### config.mk
export PLATFORM = asap7
export DESIGN_NAME = sum3_block_accum_flat
export DESIGN_NICKNAME = d
export VERILOG_FILES = /design/src/rtl/sum3_block_accum_if.sv /design/src/rtl/sum3_block_accum.sv /design/src/flat_wrapper.sv
export SDC_FILE = /design/constraint.sdc
export NUM_CORES = 1
export LEC_CHECK = 0
export BUFFER_PORTS_ARGS = -buffer_cell BUFx2_ASAP7_75t_R
export CORE_AREA = 1 1 6 6.2
export CORNER = TC
export CTS_BUF_LIST = BUFx16f_ASAP7_75t_R
export DETAILED_ROUTE_END_ITERATION = 7
export DIE_AREA = 0 0 7 7.2
export GPL_ROUTABILITY_DRIVEN = 0
export MAX_ROUTING_LAYER = M5
export PLACE_DENSITY = 0.87
export SLEW_MARGIN = 15
export SYNTH_ARGS = -nofsm -noshare
export SYNTH_HDL_FRONTEND = slang
export SYNTH_SLANG_ARGS = --single-unit
### constraint.sdc
# times in ps, capacitances in fF
create_clock -name clk -period 320 [get_ports clk]
set_input_delay 64 -clock clk [delete_from_list [all_inputs] [get_ports clk]]
set_output_delay 64 -clock clk [all_outputs]
set_load 0.5 [all_outputs]
### src/rtl/sum3_block_accum_if.sv
// ============================================================================
// sum3_block_accum_if : handshake bundle between the 3-operand adder, the
//                       block accumulator and the result sink. Rev 1.0
// ============================================================================
`default_nettype none

interface sum3_block_accum_if #(
  parameter int ACC_W = 8,
  parameter int CNT_W = 3
);
  logic             in_valid;
  logic             in_ready;
  logic [3:0]       in_sum;
  logic             clear;
  logic             out_valid;
  logic             out_ready;
  logic [ACC_W-1:0] out_acc;
  logic [CNT_W-1:0] out_count;
  logic             overflow;

  modport slave (
    input  in_valid, in_sum, clear, out_ready,
    output in_ready, out_valid, out_acc, out_count, overflow
  );

  modport master (
    output in_valid, in_sum, clear, out_ready,
    input  in_ready, out_valid, out_acc, out_count, overflow
  );
endinterface

`default_nettype wire

### src/rtl/sum3_block_accum.sv
// ============================================================================
// sum3_block_accum : sums BLOCK_LEN 4-bit adder results per block and holds
//                    the total until taken. Option: SUM3_ACCUM_SAT_EN.
// Rev 1.0
// ============================================================================
`default_nettype none

module sum3_block_accum #(
  parameter int ACC_W     = 8,
  parameter int BLOCK_LEN = 4
) (
  input  wire                 clk,
  input  wire                 rst_n,
  sum3_block_accum_if.slave   bus
);
  localparam int CNT_W = $clog2(BLOCK_LEN + 1);
  localparam logic [CNT_W-1:0] c_LAST = CNT_W'(BLOCK_LEN - 1);

  localparam logic [0:0] S_ACCUM = 1'b0;
  localparam logic [0:0] S_HOLD  = 1'b1;

  logic [0:0]       r_state;
  logic [0:0]       w_next;
  logic [ACC_W-1:0] r_acc;
  logic [CNT_W-1:0] r_count;
  logic             r_overflow;
  logic             w_in_ready;
  logic             w_out_valid;
  logic             w_accept;
  logic             w_xfer;
  logic [ACC_W:0]   w_sum;
  logic             w_carry;

  assign w_accept = bus.in_valid & w_in_ready;
  assign w_xfer   = w_out_valid & bus.out_ready;
  assign w_sum    = {1'b0, r_acc} + {{(ACC_W - 3){1'b0}}, bus.in_sum};
  assign w_carry  = w_sum[ACC_W];

  always_ff @(posedge clk) begin
    if (!rst_n) r_state <= S_ACCUM;
    else        r_state <= w_next;
  end

  always_comb begin
    w_next = r_state;
    if (bus.clear) begin
      w_next = S_ACCUM;
    end else begin
      case (r_state)
        S_ACCUM: if (w_accept && r_count == c_LAST) w_next = S_HOLD;
        S_HOLD:  if (w_xfer) w_next = S_ACCUM;
        default: w_next = S_ACCUM;
      endcase
    end
  end

  always_comb begin
    w_in_ready  = 1'b0;
    w_out_valid = 1'b0;
    case (r_state)
      S_ACCUM: w_in_ready  = 1'b1;
      S_HOLD:  w_out_valid = 1'b1;
      default: w_in_ready  = 1'b1;
    endcase
  end

  // clear outranks both Transfer and accept; the sum offered with it is lost.
  always_ff @(posedge clk) begin
    if (!rst_n || bus.clear || w_xfer) begin
      r_acc      <= '0;
      r_count    <= '0;
      r_overflow <= 1'b0;
    end else if (w_accept) begin
      r_count    <= r_count + 1'b1;
      r_overflow <= r_overflow | w_carry;
`ifdef SUM3_ACCUM_SAT_EN
      if (w_carry || r_overflow) r_acc <= '1;
      else                       r_acc <= w_sum[ACC_W-1:0];
`else
      r_acc <= w_sum[ACC_W-1:0];
`endif
    end
  end

  assign bus.in_ready  = w_in_ready;
  assign bus.out_valid = w_out_valid;
  assign bus.out_acc   = r_acc;
  assign bus.out_count = r_count;
  assign bus.overflow  = r_overflow;
endmodule

`default_nettype wire

### src/flat_wrapper.sv
// flat-port wrapper written by rule: the top's interface ports become plain ports
module sum3_block_accum_flat 
#(
  parameter int ACC_W     = 8,
  parameter int BLOCK_LEN = 4
)
  (clk, rst_n, bus_in_valid, bus_in_sum, bus_clear, bus_out_ready, bus_in_ready, bus_out_valid, bus_out_acc, bus_out_count, bus_overflow);
  sum3_block_accum_if #(.ACC_W(ACC_W), .CNT_W(3)) bus_i ();
  input  wire clk;
  input  wire rst_n;
  input wire logic [$bits(bus_i.in_valid)-1:0] bus_in_valid;
  input wire logic [$bits(bus_i.in_sum)-1:0] bus_in_sum;
  input wire logic [$bits(bus_i.clear)-1:0] bus_clear;
  input wire logic [$bits(bus_i.out_ready)-1:0] bus_out_ready;
  output wire logic [$bits(bus_i.in_ready)-1:0] bus_in_ready;
  output wire logic [$bits(bus_i.out_valid)-1:0] bus_out_valid;
  output wire logic [$bits(bus_i.out_acc)-1:0] bus_out_acc;
  output wire logic [$bits(bus_i.out_count)-1:0] bus_out_count;
  output wire logic [$bits(bus_i.overflow)-1:0] bus_overflow;
  assign bus_i.in_valid = bus_in_valid;
  assign bus_i.in_sum = bus_in_sum;
  assign bus_i.clear = bus_clear;
  assign bus_i.out_ready = bus_out_ready;
  assign bus_in_ready = bus_i.in_ready;
  assign bus_out_valid = bus_i.out_valid;
  assign bus_out_acc = bus_i.out_acc;
  assign bus_out_count = bus_i.out_count;
  assign bus_overflow = bus_i.overflow;
  sum3_block_accum #(.ACC_W(ACC_W), .BLOCK_LEN(BLOCK_LEN)) u_core (.clk(clk), .rst_n(rst_n), .bus(bus_i));
endmodule
==> Word level (Yosys, flattened, before mapping) <==
Index checks and enable logic that the tools add are counted.
{ "word_totals": {"latch_bits": 0, "n_memories": 0, "rom_bits": 0, "in_bits": 9, "reg_bits": 13, "output_inout_bits": 14, "ramBits": 0} }
{ "op_classes": {"reduce_logical": 5, "shifts": 0, "muxes": 5, "n_lt_le_gt_ge": 0, "add_sub_neg": 2, "n_mul": 0, "div": 0, "eq_ne": 1, "bitwise_logic": 5} }
{ "ops": {"columns": ["op", "count"], "rows": [
  ["$add 8x4->9", 1],
  ["$mux 1", 4],
  ["$add 3x1->3 const B", 1],
  ["$eq 3x2->1 const B", 1],
  ["$and 1x1->1", 2],
  ["$logic_or 1x1->1", 2],
  ["$not 1->1", 2],
  ["$pmux 1 s2", 1],
  ["$reduce_or 2->1", 1],
  ["$logic_and 1x1->1", 1],
  ["$logic_not 1->1", 1],
  ["$or 1x1->1", 1]
]} }

==> Logic depth before layout (Yosys ltp) <==
Gate-level depths: netlist (run 1).
{ "depth": {"ltp_word": 5, "mapped_depth": 7} }

==> Least setup slack after synthesis (run 1) <==
Ideal clock, no wire load.
{ "synth_timing": {"path_kind": "register to register", "start": "reg u_core.r_acc[0], in the netlist u_core.bus.out_acc[0]", "end": "reg u_core.r_overflow, in the netlist u_core.bus.overflow", "setup_slack_ps": 50.8, "synth_period_minus_slack_ps": 269.2, "stages_incl_launch_ff": 8, "setup_ps": 21.6, "arrival_time_ps": 247.5, "n_path_buf": 0, "path_cell_list": "DFFHQNx1 > INVx2 > AND2x2 > FAx1 > MAJx2 > MAJx2 > OR3x1 > AOI221x1"} }
{ "synth_via": {"elab_chain_cells": 2} }
{ "synth_rtl": {"columns": ["element", "line", "source"], "rows": [
  ["from (decl)", "sum3_block_accum.sv:24", "logic [ACC_W-1:0] r_acc;"],
  ["from (signal assigned)", "sum3_block_accum.sv:80", "r_acc <= w_sum[ACC_W-1:0];"],
  ["$add 8x4->9", "sum3_block_accum.sv:36", "assign w_sum = {1'b0, r_acc} + {{(ACC_W - 3){1'b0}}, bus.in_sum};"],
  ["$or 1x1->1", "sum3_block_accum.sv:75", "r_overflow <= r_overflow | w_carry;"],
  ["to (signal assigned)", "sum3_block_accum.sv:75", null],
  ["to (decl)", "sum3_block_accum.sv:26", "logic r_overflow;"]
]} }
No other way between the ends.
A chain may end at the register's enable or synchronous reset.

==> Worst setup path in the final report (run 1) <==
Same ends and word-level chain as after synthesis.

==> results of run 1 <==
-- cell usage in the layout, fill, tap and decap left out, drive strengths merged --
| cell type | count |
|---|---|
| AND2 | 8 |
| AND3 | 10 |
| AND4 | 2 |
| AO21 | 1 |
| AO211 | 1 |
| AO22 | 1 |
| AO221 | 1 |
| AO222 | 1 |
| AO31 | 1 |
| AOI221 | 1 |
| BUF | 26 |
| DFFHQN | 13 |
| FA | 1 |
| INV | 22 |
| MAJ | 2 |
| NAND2 | 6 |
| NOR2 | 2 |
| OA21 | 1 |
| OA211 | 6 |
| OA222 | 1 |
| OAI21 | 5 |
| OR2 | 1 |
| OR3 | 7 |
| OR4 | 1 |
| OR5 | 1 |
| XNOR2 | 2 |
| XOR2 | 1 |
-- synth_stat cells, types with 2 or more instances --
cell type,number
DFFHQNx1,13
NAND2x1,6
INVx1,18
MAJx2,2
INVx2,2
OA211x2,6
BUFx2,2
AND3x1,10
OR3x1,7
NOR2x1,2
AND2x2,8
AND4x1,2
OAI21x1,5
XNOR2x2,2
-- state kept, by name, summed over array words and instances (netlist names) --
| register | flops |
|---|---|
| u_core.bus.overflow | 1 |
| u_core.bus.out_acc | 8 |
| u_core.r_state | 1 |
| u_core.bus.out_count | 3 |
-- per-layer routing --
layer / vias to the layer above / track usage [%] / routed length (µm)
M7: - / - / 0
M6: 0 / - / 0
M5: 0 / 4.13 / 22
M4: 24 / 1.97 / 13
M3: 54 / 12.6 / 115
M2: 492 / 11.7 / 84
M1: 391 / - / -
-- per-stage QoR --
step | util, % | instances | area (µm²)
2_1_floorplan | - | 101 | 12.4
3_3_place_gp | 60.9 | 157 | 14.7
3_5_place_dp | 60.9 | 157 | 14.7
4_1_cts | 65.0 | 161 | 15.7
5_1_grt | 65.0 | 161 | 15.7
6_report | 65.0 | 161 | 15.7
-- worst max-delay path, stage by stage, from the launching register on --
cell and delay (ps):
DFFHQNx1 65, INVx2 16, AND2x2 23, FAx1 27, MAJx2 40, MAJx2 38
OR3x1 37, AOI221x1 16
-- worst paths after layout --
kind | startpoint | end | slack [ps] | depth (start not counted)
worst max register to register | u_core.bus.out_acc[0]$_SDFFE_PP0P_ | u_core.bus.overflow$_SDFFE_PP0P_ | 42 | 7
worst min-delay path | bus_out_ready | u_core.bus.overflow$_SDFFE_PP0P_ | 48 | 2
worst min register to register | u_core.bus.overflow$_SDFFE_PP0P_ | u_core.bus.overflow$_SDFFE_PP0P_ | 58 | 1
worst max-delay path | u_core.bus.out_acc[0]$_SDFFE_PP0P_ | u_core.bus.overflow$_SDFFE_PP0P_ | 42 | 7
-- where the power goes --
group	switching [µW]	internal [µW]
Clock	21.7	65.3
Combinational	9.07	8.62
Sequential	1.62	50.1
Total	32.4	124
-- logic make-up after synthesis --
| group | after synthesis |
|---|---|
| compound gates | 20 |
| flops | 13 |
| simple gates | 38 |
| xor+xnor | 3 |
| buf+inv | 24 |
| fa+ha+maj | 3 |
-- area by class of cell --
type | instances | share of cell area, %
Multi-Input combinational cell | 64 | 45.3
Clock inverter | 1 | 0.279
Timing Repair Buffer | 23 | 10.8
Clock buffer | 3 | 6.13
Sequential cell | 13 | 24.1
Tap cell | 36 | 6.69
Inverter | 21 | 6.69
==> flow_summary.ini, run 1 <==
[run_status]
status = complete, no violations

[clock_tree]
clock-root-buffer = BUFx16f
h-tree-depth = 1
cts_post_setup_buffers_inserted = 0
clockBufferDepth = 2
path_clk_slew_ps = 9
clk-insertion-delay-late_ps = 36
cts_sinks = 13
holdBufCountCts = 0
cts_buffers = 3
cts_tree = built
post_cts_resized = 0

[timing]
fin_hold_ws_ps = 47.7
clock.fmax_ghz = 3.60
setup_viol = 0
period_minus_slack_ps = 278
worst_slack_ps = 42.1
skew_ps = 1.40
hold_viol = 0
finalMaxSlewViolations = 0
tightest_slew_ps = 110
min_period_over_period_pct = 86.9
rsz0062_at_grt = false
relSlewSlack_pct = 65.7
setup_tns_ps = 0

[detailed_routing]
drtAntennaViolNets = 0
wl_per_cell_um = 1.46
via_per_inst = 5.97
drt_pass1_iterations = 2
route.vias.total = 961
drc = 0
routed_wl_um = 235
drt_iter0_drc = 31

[synth]
yosys_most_used_dff = DFFHQNx1
synthesis.nets = 111
synth.distinct_cells = 30
synth_cells = 101
yosys.area_share.simple_pct = 27.5
synth_compound_area_share_pct = 22.4
syn_area_um2 = 12.4
async_reset_ff_share_pct = 0
yosysTopAreaCell = DFFHQNx1
ys_seq_area_share_pct = 30.7
synth_top_area_share_pct = 30.7
ys_seq_elements = 13
yosysWarnings = 1
synth.avg_cell_area_um2 = 0.122
yosys-top-cells-area = DFFHQNx1 31%, AND3x1 7.1%, INVx1 6.4%
synth_comb_area_leader = simple AND/OR/NAND/NOR gates
synthAdderAreaFrac_pct = 3.77
synth_xor_area_share_pct = 3.89

[die]
dieArea_um2 = 50.4
chipWidth_um = 7
die_h_um = 7.20
io_pins = 23
rows = 18
core_area_um2 = 24.1
initial_core_util_pct = 51.2

[setup_path]
cp.required_ps = 341
crit_path_max_fanout = 6
cp.arrival_ps = 299
start_kind = register
criticalPathCategory = reg -> reg
worst_setup_path_end_kind = register

[global_route]
grt_start_max_net_pins = 16
grt_pass1_wl_um = 400
grt_use_total_pct = 8.06
grt_pass1_vias = 976
grt_overflow = 0

[cells_and_area]
seqCellArea_um2 = 3.79
syn_to_final_growth_pct = 27.0
fin_nets = 136
antennaDiodeCount = 0
multi_input_area_um2 = 7.12
drive_gt1_share_pct = 43.2
fillerInstances = 130

[placed_design]
portBuffers = 22
post-place-ws_ps = 41.2
hpwl_um = 182

[min_path]
hold_path_class = in -> reg

[power_and_ir_drop]
p_leak_uw = 0.0146
ir_drop_uv = 8060
p_total_uw = 156
powerDensity_nw_per_um2 = 9950

[job]
maxCapViolCount = 0
(Power assumes the default switching activity.)
==> run 2, diff against run 1 <==
CELL_PAD_IN_SITES_DETAIL_PLACEMENT = 2   (was not set)
CELL_PAD_IN_SITES_GLOBAL_PLACEMENT = 2   (was not set)
CORE_AREA = 1 1 7.3 7.5   (was 1 1 6 6.2)
DIE_AREA = 0 0 8.3 8.5   (was 0 0 7 7.2)
SETUP_SLACK_MARGIN = 10.0   (was not set)
==> flow_summary.ini, run 2 (synthesis results as in run 1) <==
[cells_and_area]
final_common_cell = BUFx2
antennaDiodeCount = 0
fin_nets = 136
syn_to_final_growth_pct = 29.4
fin_util_pct = 41.1
fillerInstances = 253
largest_register_ffs = 8
final_cell_mix = 22 x BUFx2, 19 x INVx1, 13 x DFFHQNx1
drive_gt1_share_pct = 43.2

[die]
dieArea_um2 = 70.6
die_h_um = 8.50
io_pins = 23
initial_core_util_pct = 31.8
rows = 23
core_area_um2 = 38.9
chipWidth_um = 8.30

[clock_tree]
cts_sinks = 13
post_cts_resized = 0
path_clk_slew_ps = 9
cts_buffers = 3
h-tree-depth = 1
clock-root-buffer = BUFx16f
clockBufferDepth = 2
holdBufCountCts = 0
clk-insertion-delay-late_ps = 36
cts_tree = built
cts_post_setup_buffers_inserted = 0

[placed_design]
portBuffers = 22
hpwl_um = 209
post-place-ws_ps = 37.2

[timing]
period_minus_slack_ps = 280
tightest_slew_ps = 110
rsz0062_at_grt = false
finalMaxSlewViolations = 0
worst_slack_ps = 39.8
setup_tns_ps = 0
relSlewSlack_pct = 65.5
min_period_over_period_pct = 87.6
setup_viol = 0
hold_viol = 0
skew_ps = 1.33
clock.fmax_ghz = 3.57

[job]
maxCapViolCount = 0

[detailed_routing]
wl_m2_um = 101
route.vias.total = 952
wl_m4_um = 10
via_per_inst = 5.57
drt_iter0_drc = 12
routed_wl_um = 260
m3_length_um = 131
wl_per_cell_um = 1.52
drt_pass1_iterations = 2
routed.top_layer = M5
drtAntennaViolNets = 0
drc = 0

[run_status]
status = complete, no violations

[power_and_ir_drop]
p_total_uw = 156
p_leak_uw = 0.0146
ir_drop_uv = 2860
powerDensity_nw_per_um2 = 9780

[setup_path]
crit_path_max_fanout = 6
reg2reg_depth = 7
worst_setup_path_end_kind = register
criticalPathCategory = reg -> reg
cp.required_ps = 340
start_kind = register
cp.arrival_ps = 300

[min_path]
hold_path_class = in -> reg
hold_depth = 2

[global_route]
grt_pass1_vias = 1015
grt_start_max_net_pins = 16
grt_pass1_wl_um = 442
grt_overflow = 0
grt_use_total_pct = 6.50
[run 2: cell counts in the layout (fill, tap and decap cells not counted)]
Identical to the previous run, type by type.
[run 2: final timing paths]
kind	from	endpoint	slack, ps
max	u_core.bus.out_acc[0]$_SDFFE_PP0P_	u_core.bus.overflow$_SDFFE_PP0P_	40
min	bus_out_ready	u_core.bus.overflow$_SDFFE_PP0P_	48
max reg2reg	u_core.bus.out_acc[0]$_SDFFE_PP0P_	u_core.bus.overflow$_SDFFE_PP0P_	40
min reg2reg	u_core.bus.overflow$_SDFFE_PP0P_	u_core.bus.overflow$_SDFFE_PP0P_	59
[run 2: final cells by class]
type	count	area, µm²	area share, %
Sequential cell	13	3.79	23.7
Multi-Input combinational cell	64	7.12	44.5
Timing Repair Buffer	23	1.69	10.6
Clock inverter	1	0.0437	0.273
Clock buffer	3	0.962	6.02
Inverter	21	1.05	6.56
Tap cell	46	1.34	8.39
[run 2: where the power goes]
part           total [µW]  switching, µW  leakage, µW  internal, µW
Sequential           51.7           1.62      0.00286          50.1
Clock                87.0           21.8      0.00156          65.3
Combinational        17.7           9.08       0.0102          8.62
[run 2: metal layers]
layer  vias to the layer above  global-route usage [%]
M4                          23                    1.85
M2                         510                    9.86
M5                           0                    2.24
M7                           -                       -
M6                           0                       -
M1                         391                       -
M3                          28                    10.3
[run 2: per-stage QoR]
| step | instances | instance area (µm²) | hold slack, ps |
|---|---|---|---|
| after detailed placement | 167 | 15.0 | 58.6 |
| after floorplan | 101 | 12.4 | 54.9 |
| after CTS | 171 | 16.0 | 47.8 |
| after global placement | 167 | 15.0 | 57.2 |
| final | 171 | 16.0 | 47.7 |
| after global routing | 171 | 16.0 | 48.5 |
[run 2: critical path, cell delays in order (launching register included)]
cell and delay (ps):
DFFHQNx1 66, INVx2 18, AND2x2 24, FAx1 26
MAJx2 39, MAJx2 38, OR3x1 37, AOI221x1 16
==> run 3, diff against run 2 <==
==> constraint.sdc (replaced) <==
# times in ps, capacitances in fF
create_clock -name clk -period 320 [get_ports clk]
set_input_delay 48 -clock clk [delete_from_list [all_inputs] [get_ports clk]]
set_output_delay 48 -clock clk [all_outputs]
set_load 0.5 [all_outputs]
==> flow_summary.ini, run 3 (synthesis results as in run 1) <==
[setup_path]
cp_slowest_cell = DFFHQNx1
reg2reg_depth = 7
r2r-start = u_core.bus.out_acc[0]$_SDFFE_PP0P_
cp_common_cell = MAJx2
path_buf_inv = 1
reg2reg_setup_slack_ps = 42
reg2reg_to = u_core.bus.overflow$_SDFFE_PP0P_
start_kind = register
path_depth = 7
criticalPathCategory = reg -> reg
worst_setup_path_end_kind = register
cp.arrival_ps = 299
critPathLaunch = u_core.bus.out_acc[0]$_SDFFE_PP0P_
crit_path_end = u_core.bus.overflow$_SDFFE_PP0P_
path_cells = INVx2, AND2x2, FAx1, MAJx2, MAJx2, OR3x1, AOI221x1
crit_family = adder cells
cp.required_ps = 340
crit_path_max_fanout = 6
critPathMaxStageDelay_ps = 65

[power_and_ir_drop]
p_int_uw = 124
combPwrFrac_pct = 11.3
clock_power_share_pct = 55.9
switchingPower_uw = 33.3
p_seq_share_pct = 32.8
ir_drop_uv = 2770
powerDensity_nw_per_um2 = 9840
switching_share_pct = 21.1
p_leak_uw = 0.0147

[timing]
clock.fmax_ghz = 3.59
setup_tns_ps = 0
tightest_slew_ps = 108
min_period_over_period_pct = 86.9
setup_viol = 0
rsz0062_at_grt = false
period_minus_slack_ps = 278
hold_viol = 0
relSlewSlack_pct = 66.3
finalMaxSlewViolations = 0
fin_hold_ws_ps = 31.9
skew_ps = 1.04

[global_route]
grt_start_max_net_pins = 16
grt_use_total_pct = 6.72
grt_pass1_vias = 1027
grt_overflow = 0
grt_pass1_wl_um = 452

[clock_tree]
path_clk_slew_ps = 9
h-tree-depth = 1
clockBufferDepth = 2
clock-root-buffer = BUFx16f
cts_post_setup_buffers_inserted = 0
post_cts_resized = 0
cts_buffers = 3
cts_sinks = 13
clk-insertion-delay-late_ps = 35
holdBufCountCts = 0
cts_tree = built

[min_path]
hold_path_class = in -> reg

[cells_and_area]
final_common_cell = BUFx2
fin_util_pct = 41.2
antennaDiodeCount = 0
largest_register_ffs = 8
final_cell_mix = 22 x BUFx2, 18 x INVx1, 13 x DFFHQNx1
fin_nets = 136
drive_gt1_share_pct = 44.0
syn_to_final_growth_pct = 29.5

[detailed_routing]
drt_iter0_drc = 11
routed_wl_um = 271
drt_pass1_iterations = 2
routed.top_layer = M5
wl_m4_um = 11
wl_per_cell_um = 1.58
drtAntennaViolNets = 0
m3_length_um = 139
wl_m2_um = 103
drc = 0
via_per_inst = 5.65
route.vias.total = 966

[job]
maxCapViolCount = 0

[run_status]
status = complete, no violations

[placed_design]
portBuffers = 22
hpwl_um = 214

[die]
die_h_um = 8.50
chipWidth_um = 8.30
io_pins = 23
initial_core_util_pct = 31.8
dieArea_um2 = 70.6
core_area_um2 = 38.9
rows = 23
## run 3: how the worst min path moves through the flow
stage | start | end | cells after the start
finish | bus_out_ready | u_core.bus.overflow$_SDFFE_PP0P_ | 2
global route | bus_out_ready | u_core.bus.overflow$_SDFFE_PP0P_ | 2
CTS | bus_out_ready | u_core.bus.overflow$_SDFFE_PP0P_ | 2
detailed placement | u_core.bus.overflow$_SDFFE_PP0P_ | u_core.bus.overflow$_SDFFE_PP0P_ | 1
global placement | u_core.bus.overflow$_SDFFE_PP0P_ | u_core.bus.overflow$_SDFFE_PP0P_ | 1
floorplan | rst_n | u_core.r_state$_SDFF_PP0_ | 1
## run 3: cell type report
class                   instances  area [µm²]
fillers                       255        22.9
multi-input cells              64        7.12
flip-flops and latches         13        3.79
repair buffers                 23        1.69
well taps                      46        1.34
inverters                      21        1.05
clock buffers                   3       0.962
clock inverters                 1      0.0583
## run 3: metal layers
layer	track usage, %	up-vias
M4	2.08	20
M3	11.2	35
M2	9.69	520
M6	-	0
M5	1.99	0
M7	-	-
M1	-	391
## run 3: power groups by stage
| stage | combinational, µW | clock (µW) | sequential (µW) |
|---|---|---|---|
| global route | 18.8 | 90.0 | 51.8 |
| finish | 17.8 | 88.0 | 51.7 |
| CTS | 18.0 | 88.8 | 51.7 |
| global placement | 17.5 | 0 | 52.6 |
| detailed placement | 17.9 | 0 | 52.6 |
| floorplan | 14.0 | 0 | 51.9 |
## run 3: per-stage QoR
step           worst slack [ps]  power (µW)  instance area, µm²  std cells
4_1_cts                    40.6         159                16.0        171
2_1_floorplan              50.9        65.9                12.4        101
3_3_place_gp               45.0        70.1                15.0        167
3_5_place_dp               38.6        70.5                15.0        167
6_report                   41.8         157                16.0        171
5_1_grt                    33.7         161                16.0        171
